[config.mk]
export PLATFORM = asap7
export DESIGN_NAME = seq_divider
export DESIGN_NICKNAME = d
export VERILOG_FILES = /design/src/rtl/seq_divider.sv
export SDC_FILE = /design/constraint.sdc
export NUM_CORES = 1
export LEC_CHECK = 0
export ABC_AREA = 1
export BUFFER_PORTS_ARGS = -buffer_cell BUFx4_ASAP7_75t_R
export CORE_MARGIN = 1
export CORE_UTILIZATION = 54
export CORNER = WC
export CTS_CLUSTER_SIZE = 10
export DETAILED_ROUTE_END_ITERATION = 16
export MAX_ROUTING_LAYER = M5
export PLACE_DENSITY = 0.79
export SYNTH_ARGS = -nofsm -noshare
export SYNTH_HDL_FRONTEND = slang
export SYNTH_SLANG_ARGS = --single-unit
[constraint.sdc]
# times in ps, capacitances in fF
create_clock -name clk -period 610 [get_ports clk]
set_clock_uncertainty 20 [all_clocks]
set_input_delay 91.5 -clock clk [delete_from_list [all_inputs] [get_ports clk]]
set_output_delay 91.5 -clock clk [all_outputs]
set_load 0.5 [all_outputs]
[src/rtl/seq_divider.sv]
// Iterative radix-2 restoring divider: one quotient bit per clock over a start/done handshake.
// Define DIV_SIGNED_EN to add the is_signed input for signed DIV/REM semantics.
module seq_divider #(
  parameter int WIDTH = 32,
  parameter int CNT_W = 6
) (
  input  logic             clk,
  input  logic             rst,
  input  logic             start,
`ifdef DIV_SIGNED_EN
  input  logic             is_signed,
`endif
  input  logic [WIDTH-1:0] dividend,
  input  logic [WIDTH-1:0] divisor,
  output logic             busy,
  output logic             done,
  output logic [WIDTH-1:0] quotient,
  output logic [WIDTH-1:0] remainder,
  output logic             div_by_zero
);

  typedef enum logic [1:0] {S_IDLE, S_RUN, S_FINISH} state_t;

  state_t           r_state;
  logic [WIDTH-1:0] r_d;
  logic [WIDTH-1:0] r_q;
  // The partial remainder always stays below the divisor, so only the shifted trial needs the extra bit.
  logic [WIDTH-1:0] r_p;
  logic [CNT_W-1:0] r_cnt;
  logic             r_dzero;

  logic [WIDTH:0]   w_pShift;
  logic [WIDTH:0]   w_trial;
  logic [WIDTH-1:0] w_dvdIn;
  logic [WIDTH-1:0] w_dvsIn;
  logic [WIDTH-1:0] w_qOut;
  logic [WIDTH-1:0] w_rOut;
  logic             w_dvsZero;

  assign w_dvsZero = (divisor == '0);
  assign w_pShift  = {r_p, r_q[WIDTH-1]};
  assign w_trial   = w_pShift - {1'b0, r_d};

`ifdef DIV_SIGNED_EN
  logic r_negQ;
  logic r_negR;
  logic w_dvdNeg;
  logic w_dvsNeg;

  assign w_dvdNeg = is_signed & dividend[WIDTH-1];
  assign w_dvsNeg = is_signed & divisor[WIDTH-1];
  // A zero divisor keeps the raw dividend in Q so it can be returned unchanged as the remainder.
  assign w_dvdIn  = (w_dvdNeg && !w_dvsZero) ? ({WIDTH{1'b0}} - dividend) : dividend;
  assign w_dvsIn  = w_dvsNeg ? ({WIDTH{1'b0}} - divisor) : divisor;
  assign w_qOut   = r_negQ ? ({WIDTH{1'b0}} - r_q) : r_q;
  assign w_rOut   = r_negR ? ({WIDTH{1'b0}} - r_p) : r_p;
`else
  assign w_dvdIn  = dividend;
  assign w_dvsIn  = divisor;
  assign w_qOut   = r_q;
  assign w_rOut   = r_p;
`endif

  always_ff @(posedge clk) begin
    if (rst) begin
      r_state     <= S_IDLE;
      r_d         <= '0;
      r_q         <= '0;
      r_p         <= '0;
      r_cnt       <= '0;
      r_dzero     <= 1'b0;
      busy        <= 1'b0;
      done        <= 1'b0;
      quotient    <= '0;
      remainder   <= '0;
      div_by_zero <= 1'b0;
`ifdef DIV_SIGNED_EN
      r_negQ      <= 1'b0;
      r_negR      <= 1'b0;
`endif
    end else begin
      case (r_state)
        S_IDLE: begin
          done <= 1'b0;
          // Returning from FINISH: busy still high here, so a start in the done cycle is dropped.
          if (busy) begin
            busy <= 1'b0;
          end else if (start) begin
            r_d     <= w_dvsIn;
            r_q     <= w_dvdIn;
            r_p     <= '0;
            r_cnt   <= CNT_W'(WIDTH);
            r_dzero <= w_dvsZero;
            busy    <= 1'b1;
`ifdef DIV_SIGNED_EN
            r_negQ  <= (w_dvdNeg ^ w_dvsNeg) & ~w_dvsZero;
            r_negR  <= w_dvdNeg & ~w_dvsZero;
`endif
            r_state <= w_dvsZero ? S_FINISH : S_RUN;
          end
        end
        S_RUN: begin
          if (!w_trial[WIDTH]) begin
            r_p <= w_trial[WIDTH-1:0];
            r_q <= {r_q[WIDTH-2:0], 1'b1};
          end else begin
            r_p <= w_pShift[WIDTH-1:0];
            r_q <= {r_q[WIDTH-2:0], 1'b0};
          end
          r_cnt <= r_cnt - CNT_W'(1);
          if (r_cnt == CNT_W'(1)) r_state <= S_FINISH;
        end
        S_FINISH: begin
          if (r_dzero) begin
            quotient    <= '1;
            remainder   <= r_q;
            div_by_zero <= 1'b1;
          end else begin
            quotient    <= w_qOut;
            remainder   <= w_rOut;
            div_by_zero <= 1'b0;
          end
          done    <= 1'b1;
          r_state <= S_IDLE;
        end
        default: r_state <= S_IDLE;
      endcase
    end
  end

endmodule
== Word-level counts from Yosys, hierarchy flattened ==
Index checks and enable logic that the tools add are counted.

* Logic and storage cells: 49
* Flip-flop bits (word level): 172
* Output and inout port bits: 67
* Input port bits: 67

* Reduce and logical (&&, ||, !) cells: 7
* Eq/ne operators: 6
* $add $sub $neg: 2
* Multiplexer cells: 22
* Bitwise operators: 1

{| class="wikitable"
|+ Operator list
! cell !! number
|-
| 2-to-1 mux 32 bit || 7
|-
| one-hot mux 32 bit (2 select lines) || 2
|-
| subtractor 33 x 32 -> 33 bit || 1
|-
| zero test 32 bit || 1
|-
| 2-to-1 mux 6 bit || 2
|-
| one-hot mux 6 bit (2 select lines) || 1
|-
| AND reduction 3 bit || 3
|-
| 2-to-1 mux 2 bit || 4
|-
| equality test 6 x 1 -> 1 bit, second input constant || 1
|-
| inequality test 2 bit, second input constant || 3
|-
| subtractor 6 x 1 -> 6 bit, second input constant || 1
|-
| 2-to-1 mux 1 bit || 4
|-
| one-hot mux 2 bit (2 select lines) || 1
|-
| nonzero test 2 bit || 2
|-
| equality test 2 x 1 -> 1 bit, second input constant || 1
|-
| equality test 2 bit, second input constant || 1
|-
| zero test 2 bit || 1
|-
| one-hot mux 1 bit (2 select lines) || 1
|-
| inverter 1 bit || 1
|}

== Longest topological paths before layout ==
Gate-level depths: netlist (run 1).

* Word-level depth: 5
* Depth in mapped cells: 17
* Gate-level depth less buffers: 16

== Worst setup path before layout (run 1) ==
No wires, ideal clock.

* Path type: reg2reg
* Start: register r_q[31]
* End: register r_p[22]
* Slack: -20.4 ps
* Buffers on the path: 1
* Period minus slack after synthesis: 630.4 ps
* Required time: 560.1 ps
* Stages on the path, launching flop included: 17
* Arrival time: 580.5 ps
* Setup time: 29.9 ps
* Cell sequence: DFFHQNx1 -> INVx1 -> NOR2x1 -> INVx1 -> FAx1 -> INVx1 -> OAI21x1 -> AOI21x1 -> NAND2x1 -> AOI21x1 -> OAI21x1 -> NAND3x2 -> NAND2x2 -> BUFx6f -> AOI21x1 -> NAND2x1 -> AOI21x1

* Longest elaborated chain between the ends: 3

{| class="wikitable"
|+ RTL lines
! element !! line !! text
|-
| start, declared || 26 || <nowiki>logic [WIDTH-1:0] r_q;</nowiki>
|-
| start signal, assigned || 90 || <nowiki>r_q <= w_dvdIn;</nowiki>
|-
| start signal, assigned || 105 || <nowiki>r_q <= {r_q[WIDTH-2:0], 1'b1};</nowiki>
|-
| start signal, assigned || 108 || <nowiki>r_q <= {r_q[WIDTH-2:0], 1'b0};</nowiki>
|-
| subtractor 33 x 32 -> 33 bit || 42 || <nowiki>assign w_trial = w_pShift - {1'b0, r_d};</nowiki>
|-
| 2-to-1 mux 32 bit || 103 || <nowiki>if (!w_trial[WIDTH]) begin</nowiki>
|-
| one-hot mux 32 bit (2 select lines) || 82 || <nowiki>case (r_state)</nowiki>
|-
| end signal, assigned || 104 || <nowiki>r_p <= w_trial[WIDTH-1:0];</nowiki>
|-
| end signal, assigned || 107 || <nowiki>r_p <= w_pShift[WIDTH-1:0];</nowiki>
|-
| end, declared || 28 || <nowiki>logic [WIDTH-1:0] r_p;</nowiki>
|}

No other way between the ends.
A chain may end at the register's enable or synchronous reset.

== Final worst setup path (run 1) ==
* Start: register r_p[27]
* End: register r_p[19]

* Longest elaborated chain between the ends: 3

{| class="wikitable"
|+ RTL lines
! element !! line
|-
| subtractor 33 x 32 -> 33 bit || 42
|-
| 2-to-1 mux 32 bit || 103
|-
| one-hot mux 32 bit (2 select lines) || 82
|}

No other way between the ends.

==> results of run 1 <==
-- placed cells by master (no fill, tap or decap), types with 2 or more instances in the layout --
cell	instances
BUFx4	134
BUFx6f	4
OAI21x1	63
AO221x1	13
INVx2	4
BUFx3	7
AOI21x1	135
BUFx5	2
AO22x1	3
NOR3x1	2
NOR2x1	96
AO32x1	17
XNOR2x2	23
XOR2x2	53
INVx3	4
OR3x1	2
NAND2x2	16
NAND2x1	160
BUFx10	17
OA211x2	54
OA21x2	111
AO21x1	75
OR5x1	4
BUFx2	101
NAND3x1	3
AND3x1	21
DFFHQNx1	172
AND2x2	47
INVx1	199
NOR2x2	8
INVx5	2
BUFx24	2
OR4x1	5
-- metrics by stage --
step / instance area [um2] / hold WS [ps] / setup WS [ps] / utilization (%)
global placement: 181.4 / 79.08 / -4.894 / 59.82
CTS: 188.7 / 0.6960 / 5.325 / 62.23
floorplan: 167.8 / 74.55 / -9.220 / -
detailed placement: 181.4 / 80.50 / -11.39 / 59.82
global route: 190.2 / 2.045 / -0.5602 / 62.72
finish: 190.2 / 10.66 / 20.61 / 62.72
-- cell type report --
class,instances,area (um2),area share (%)
inverters,206,9.215,4.845
clock buffers,23,4.709,2.476
multi-input cells,919,98.75,51.92
well taps,128,3.732,1.962
repair buffers,245,22.22,11.68
flip-flops and latches,172,50.16,26.37
clock inverters,8,1.414,0.7436
-- timing repair --
item	CTS	global route
gates resized for setup	1	4
hold buffers	15	19
endpoints found under the setup margin	14	18
hold endpoints to repair	18	19
pin swaps	1	2
setup buffers	1	0
-- sequential cells by signal, summed over array words and instances, names as in the netlist --
signal / flops
r_d: 32
r_q: 32
quotient: 32
done: 1
r_p: 32
busy: 1
r_cnt: 6
r_state: 2
div_by_zero: 1
r_dzero: 1
remainder: 32
-- power by group through the flow --
| stage | Sequential (mW) | Clock [mW] | Combinational, mW |
|---|---|---|---|
| 2_1_floorplan | 0.332 | 0 | 0.424 |
| 3_3_place_gp | 0.331 | 0 | 0.487 |
| 3_5_place_dp | 0.331 | 0 | 0.489 |
| 4_1_cts | 0.322 | 0.241 | 0.493 |
| 5_1_grt | 0.323 | 0.249 | 0.520 |
| 6_report | 0.322 | 0.240 | 0.499 |
-- worst paths after layout --
kind                    from          end  slack (ps)  depth (start not counted)
setup reg to reg     r_p[27]      r_p[19]          21                         13
hold / removal    divisor[0]       r_d[0]          11                          2
hold reg to reg       r_q[1]  quotient[1]          79                          2
setup / recovery     r_p[27]      r_p[19]          21                         13
-- worst max-delay path, cell delays in order, from the launching register on --
cell and delay, ps:
DFFHQNx1 95, XOR2x2 72, NOR2x1 32, NAND2x1 39, NOR2x2 33, NAND2x2 33
INVx2 16, OAI21x1 24, NAND3x2 27, NAND2x2 42, INVx6 41, NAND2x1 37
NAND2x1 20, AOI21x1 19
-- cell families (layout without fill, tap and decap cells) --
family	after synthesis	after routing	synth area share, %
flip-flops	172	172	29.91
XOR/XNOR	76	76	7.270
AND/OR/NAND/NOR	367	367	20.34
buffers and inverters	334	482	11.30
adder cells (fa/ha/maj)	2	2	0.2000
AO/OA/AOI/OAI	474	474	30.97
-- routing by layer --
metal  up-vias  share of wire [%]  track usage, %  wire [um]
M1        4867                  -               -          -
M2        6732                 38           27.28       1409
M3         735                 50           24.63       1865
M4         119                8.7           2.465        323
M5           0                2.9           2.510        107
M6           0                  0               -          0
M7           -                  0               -          0
==> flow_metrics.tcl, run 1 <==
set metrics [dict create \
    status "complete, no violations" \
    vias 12453 \
    max_freq_mhz 1697 \
    hp-class "in2reg" \
    grt_use_total_pct 15.32 \
    synth.net_count 1493 \
    arrival_ps 670 \
    cts_tree "done" \
    setup_viol 0 \
    drv_slew 0 \
    core_area_um2 303.3 \
    clk_latency_ps 129 \
    path_max_fanout 15 \
    worst_pin_slew_ps 242.7 \
    die_x_um 19.62 \
    p_per_area_mw_per_mm2 5577 \
    stdcell_count 1701 \
    cts.path.max_buffers 2 \
    ys_seq_area_share_pct 29.91 \
    drt_first_pass_iters 4 \
    viasPerCell 7.321 \
    ys_types 36 \
    comb_power_share_pct 47.0 \
    gp_congestion 0.6869 \
    p_total_mw 1.061 \
    die_area_um2 385.0 \
    p_leak_nw 2642 \
    grt_pass1_wl_um 5855 \
    timing.final.crit_share_pct 96.62 \
    portBuffers 133 \
    cts.sinks 172 \
    yosysTopAreaCellShare_pct 29.91 \
    path_class "reg2reg" \
    numCtsBuffers 17 \
    yosys.area.top_type "DFFHQNx1" \
    tns_ps 0 \
    sw_frac_of_total_pct 39.10 \
    cts_root_buf "BUFx4" \
    drv_cap 0 \
    finalHoldViolCount 0 \
    netlist_top_cells_area "DFFHQNx1, AOI21x1, NAND2x1, OA21x2, BUFx2" \
    overflow 0 \
    synth.avg_cell_area_um2 0.1177 \
    post_drt_wl_per_cell_um 2.178 \
    synth_most_common_cell "INVx1" \
    worstSetupStartpointType "flip-flop" \
    htreeDepth 4 \
    synthCells 1425 \
    ys_ff_latch 172 \
    cp-end-kind "flip-flop" \
    p_switching_mw 0.4147 \
    rsz0062_at_grt "true" \
    drive_gt1_share_pct 38.08 \
    dp_hpwl_um 2796 \
    drt_iter0_markers 276 \
    die_y_um 19.62 \
    internal_power_mw 0.6434 \
    ios 134 \
    area_growth_pct 13.43 \
    crit_required_ps 691 \
    grt_max_degree 66 \
    ys_warn_count 1 \
    syn_area_um2 167.7 \
    clkTransAtPathRegs_ps 25 \
    p_seq_share_pct 30.3 \
    ys.flop_type "DFFHQNx1" \
    drtAntennaViolNets 0 \
    start_util_pct 55.29 \
    ir_worst_vdd_mv 2.535 \
    dp_cells 1635 \
    final.min_clock_period_ps 589.4 \
    fillers 1577 \
    nNetsFinal 1629 \
    clkPwrFrac_pct 22.7 \
    synthTopCellsByCount "INVx1, DFFHQNx1, NAND2x1" \
    async_flop_share_pct 0 \
    drc 0 \
    grt_pass1_vias 11473 \
    rows 64 \
    drt-total-wl_um 3705 \
    max-slew-margin-rel_pct 24.15 \
    diodes 0 \
]
No activity file was read; power rests on OpenSTA's default activity.
==> run 2: changes to the inputs <==
Settings changed: RECOVER_POWER set to 50.
==> run 2 against run 1 <==
Sequential share of layout area is essentially flat. Maximum frequency is the same. Utilization is essentially flat. Critical endpoint unchanged. Largest cell class unchanged. Largest power group unchanged.
==> flow_metrics.tcl, run 2 (synthesis results as in run 1) <==
set metrics [dict create \
    multi_input_area_um2 98.74 \
    drt_iter0_markers 276 \
    post_drt_wl_per_cell_um 2.178 \
    cts_tree "done" \
    path_class "reg2reg" \
    portBuffers 133 \
    fillers 1579 \
    drt-total-wl_um 3705 \
    grt_max_degree 66 \
    numCtsBuffers 17 \
    clkTransAtPathRegs_ps 25 \
    path_max_fanout 15 \
    arrival_ps 670 \
    core_area_um2 303.3 \
    die_area_um2 385.0 \
    worstSetupStartpoint "r_p[27]" \
    p_per_area_mw_per_mm2 5580 \
    cp-end-kind "flip-flop" \
    drive_gt1_share_pct 38.02 \
    max-slew-margin-rel_pct 23.64 \
    rsz0062_at_grt "true" \
    postPlaceCellArea_um2 181.4 \
    nNetsFinal 1629 \
    max_freq_mhz 1697 \
    drt_first_pass_iters 4 \
    gp_congestion 0.6869 \
    stdcell_count 1701 \
    ir_worst_vdd_mv 2.535 \
    worst_pin_slew_ps 244.3 \
    finalHoldViolCount 0 \
    seq_area_um2 50.16 \
    cts.sinks 172 \
    vias 12453 \
    p_leak_nw 2639 \
    area_growth_pct 13.38 \
    hp-start "divisor[0]" \
    drtAntennaViolNets 0 \
    die_x_um 19.62 \
    die_y_um 19.62 \
    worstSetupStartpointType "flip-flop" \
    crit_required_ps 691 \
    cts.path.max_buffers 2 \
    status "complete, no violations" \
    grt_pass1_wl_um 5855 \
    final.min_clock_period_ps 589.4 \
    htreeDepth 4 \
    setup_viol 0 \
    layout_commonest_cell "INVx1" \
    diodes 0 \
    start_util_pct 55.29 \
    drv_cap 0 \
    stdcell_area_um2 190.1 \
    cts_root_buf "BUFx4" \
    ios 134 \
    overflow 0 \
    dp_hpwl_um 2796 \
    clk_latency_ps 129 \
    mostFrequentLayoutCells "INVx1, DFFHQNx1, NAND2x1" \
    rows 64 \
    grt_pass1_vias 11473 \
    drv_slew 0 \
    r2r_start "r_p[27]" \
    dp_cells 1635 \
    viasPerCell 7.321 \
    hp-class "in2reg" \
    grt_use_total_pct 15.32 \
    timing.final.crit_share_pct 96.62 \
    drc 0 \
]
-- run 2: metal layers --
| layer | up-vias | global-route usage (%) | routed length (um) |
|---|---|---|---|
| M7 | - | - | 0 |
| M6 | 0 | - | 0 |
| M5 | 0 | 2.510 | 107 |
| M4 | 119 | 2.465 | 323 |
| M3 | 735 | 24.63 | 1865 |
| M2 | 6732 | 27.28 | 1409 |
| M1 | 4867 | - | - |
-- run 2: timing repair --
item                                   4_1_cts  5_1_grt
pin swaps                                    1        2
setup buffers                                1        0
setup endpoints to repair                   14       18
hold buffers                                15       19
endpoints found under the hold margin       18       19
gates resized for setup                      1        4
-- run 2: per-stage QoR --
step / hold slack [ps] / TNS [ps] / utilization (%) / power, mW / setup WS [ps]
6_report: 10.66 / 0 / 62.69 / 1.061 / 20.61
5_1_grt: 2.045 / -0.5602 / 62.69 / 1.093 / -0.5602
4_1_cts: 0.6960 / 0 / 62.23 / 1.056 / 5.325
3_5_place_dp: 80.50 / -66.77 / 59.82 / 0.8201 / -11.39
3_3_place_gp: 79.08 / -11.48 / 59.82 / 0.8174 / -4.894
2_1_floorplan: 74.55 / -188.0 / - / 0.7561 / -9.220
-- run 2: cell type report --
cell class,instances,area share (%)
clock inverters,8,0.7439
well taps,128,1.963
multi-input cells,919,51.94
inverters,206,4.847
clock buffers,23,2.477
repair buffers,245,11.65
flip-flops and latches,172,26.38
-- run 2: power breakdown --
part	leakage [nW]	total, mW	switching (mW)	internal (mW)
combinational	2080	0.499	0.289	0.208
sequential	452	0.322	0.0186	0.303
clock	111	0.240	0.107	0.133
-- run 2: final timing paths --
| check | end | slack (ps) | cells past startpoint |
|---|---|---|---|
| worst max-delay path | r_p[19] | 21 | 13 |
| worst min-delay path | r_d[0] | 11 | 2 |
| worst max register to register | r_p[19] | 21 | 13 |
| worst min register to register | quotient[1] | 79 | 2 |
-- run 2: critical path: stages, from the launching register on --
cell	delay, ps
DFFHQNx1	95
XOR2x2	72
NOR2x1	32
NAND2x1	39
NOR2x2	33
NAND2x2	33
INVx2	16
OAI21x1	24
NAND3x2	27
NAND2x2	42
INVx6	41
NAND2x1	37
NAND2x1	20
AOI21x1	19
==> run 3: changes to the inputs <==
Settings changed: ABC_AREA 1 to not set.
==> run 3 against run 2 <==
Sequential cell count unchanged. Combinational power down 56%. Synthesized cell count down 20%. Non-clock buffer count up 58. Register-to-register slack worse by 91 ps. Cell count down 13%. First-iteration DRC count up 4.3%. The run now ends with max-slew violations, negative setup slack unresolved.
==> flow_metrics.tcl, run 3 <==
set metrics [dict create \
    mostFrequentLayoutCells "DFFHQNx1, BUFx2, INVx1" \
    htreeDepth 4 \
    hold_ws_ps 5.422 \
    nNetsFinal 1414 \
    timing.final.crit_share_pct 111.5 \
    cts.path.max_buffers 2 \
    fin_ws_ps -70.04 \
    ys.flop_type "DFFHQNx1" \
    gp_congestion 0.6674 \
    drt-total-wl_um 3290 \
    overflow 0 \
    cts_tree "done" \
    die_area_um2 346.4 \
    finalHoldViolCount 0 \
    grt.busiest_layer "M2" \
    m2_usage_pct 27.61 \
    numCtsBuffers 17 \
    yosysTopAreaCellShare_pct 33.66 \
    ys_seq_area_share_pct 33.66 \
    syn_area_um2 149.0 \
    ir_worst_vdd_mv 3.097 \
    dp_hpwl_um 2422 \
    yosys.area.top_type "DFFHQNx1" \
    arrival_ps 778 \
    grt_use_total_pct 14.71 \
    rsz0062_at_grt "true" \
    drc 0 \
    ys_warn_count 1 \
    final.min_clock_period_ps 680.0 \
    dp_cells 1427 \
    grt_pass1_vias 10213 \
    drive_gt1_share_pct 48.45 \
    stdcell_count 1480 \
    ys_ff_latch 172 \
    die_x_um 18.61 \
    p_per_area_mw_per_mm2 4543 \
    dp_slack_ps -81.25 \
    core_area_um2 273.0 \
    max_freq_mhz 1471 \
    worstSetupStartpointType "flip-flop" \
    portBuffers 133 \
    clkTransAtPathRegs_ps 28 \
    status "finished, violations left" \
    setup_viol 33 \
    cts_root_buf "BUFx4" \
    grt_pass1_wl_um 5096 \
    post_drt_wl_per_cell_um 2.223 \
    drtAntennaViolNets 0 \
    drv_cap 0 \
    path_class "reg2reg" \
    use_m4_pct 3.001 \
    viasPerCell 7.601 \
    worst_pin_slew_ps 348.9 \
    p_total_mw 0.8111 \
    grt_max_degree 75 \
    drt_first_pass_iters 4 \
    die_y_um 18.61 \
    layout_commonest_cell "DFFHQNx1" \
    vias 11250 \
    clk_latency_ps 127 \
    synth_most_common_cell "DFFHQNx1" \
    crit_required_ps 708 \
    max-slew-margin-rel_pct -9.046 \
    ios 134 \
    synthCells 1147 \
    synth.net_count 1215 \
    synthTopCellsByCount "DFFHQNx1, INVx1, BUFx2" \
    fillers 1321 \
    final_util_pct 65.38 \
    diodes 0 \
    hp-class "in2reg" \
    drv_slew 109 \
    cp-end-kind "flip-flop" \
    area_growth_pct 19.80 \
    violations "max-slew violations, negative setup slack" \
    start_util_pct 54.57 \
    drt_iter0_markers 288 \
    synth.avg_cell_area_um2 0.1299 \
    use_m3_pct 22.40 \
    cts.sinks 172 \
    netlist_top_cells_area "DFFHQNx1, AOI211x1, OA211x2, BUFx2, AND2x2" \
    p_leak_nw 2516 \
    async_flop_share_pct 0 \
    path_max_fanout 7 \
    rows 61 \
    ys_types 37 \
]
## run 3: changes by cell type after synthesis, moves of 31 or more
cell	delta
XOR2x2	-32
INVx1	-61
AO221x1	+31
AOI21x1	-95
OA21x2	-92
NAND2x1	-115
OAI21x1	-58
AOI211x1	+64
NOR2x1	-93
OR2x2	+52
## run 3: layout make-up
type                       instances  area (um2)  share of cell area (%)
multi-input combinational        706       83.59                   46.82
sequential                       172       50.17                   28.10
timing repair buffer             303       26.73                   14.97
inverter                         146       6.517                   3.651
clock buffer                      22       5.322                   2.981
tap                              122       3.558                   1.993
clock inverter                     9       2.639                   1.478
## run 3: per-layer routing
layer	wire length, um	vias up
M7	0	-
M1	-	4348
M2	1291	6050
M4	370	89
M6	0	0
M5	75	0
M3	1552	763
## run 3: through the flow
step | TNS [ps] | instance area [um2]
floorplan | -2005 | 149.1
global placement | -2054 | 168.4
detailed placement | -2213 | 168.4
CTS | -1536 | 177.7
global route | -2176 | 178.5
finish | -1807 | 178.5
## run 3: worst paths after layout
| check | cells after the start | slack, ps | endpoint | startpoint |
|---|---|---|---|---|
| min | 2 | 5 | r_d[28] | divisor[28] |
| min reg2reg | 1 | 65 | quotient[4] | quotient[4] |
| max reg2reg | 14 | -70 | r_p[23] | r_d[0] |
| max | 14 | -70 | r_p[23] | r_d[0] |
## run 3: logic make-up (layout without fill, tap and decap cells)
logic type | after synthesis | count (layout) | share of synthesized area [%]
AOI/OAI and AO/OA | 364 | 364 | 31.43
xor gates and xnor gates | 62 | 64 | 6.751
DFF | 172 | 172 | 33.66
adders and majority gates | 15 | 15 | 1.370
buffers and inverters | 271 | 480 | 10.55
and+or+nand+nor | 263 | 263 | 16.24
## run 3: what timing repair did
item / in CTS / in global routing
hold buffers: 1 / 6
pin swaps: 22 / 8
endpoints found under the hold margin: 12 / 6
setup buffers: 6 / 5
resized for setup: 17 / 2
gates cloned: 3 / 1
setup endpoints to repair: 33 / 33
## run 3: worst max-delay path, stage by stage, from the launching register on
cell and delay (ps):
DFFHQNx1 87, INVx2 26, NAND2x2 17, FAx1 41, INVx1 23, MAJx2 43, MAJx2 43, AO21x2 42
AO211x2 40, AO221x2 65, XNOR2x2 76, BUFx6f 45, NAND2x1 14, OA211x2 54, AO21x1 34
## run 3: power breakdown
part | leakage (nW) | total, mW | internal, mW | switching [mW]
registers | 457 | 0.321 | 0.298 | 0.0221
logic | 1930 | 0.219 | 0.118 | 0.0984
clock network | 134 | 0.272 | 0.158 | 0.114
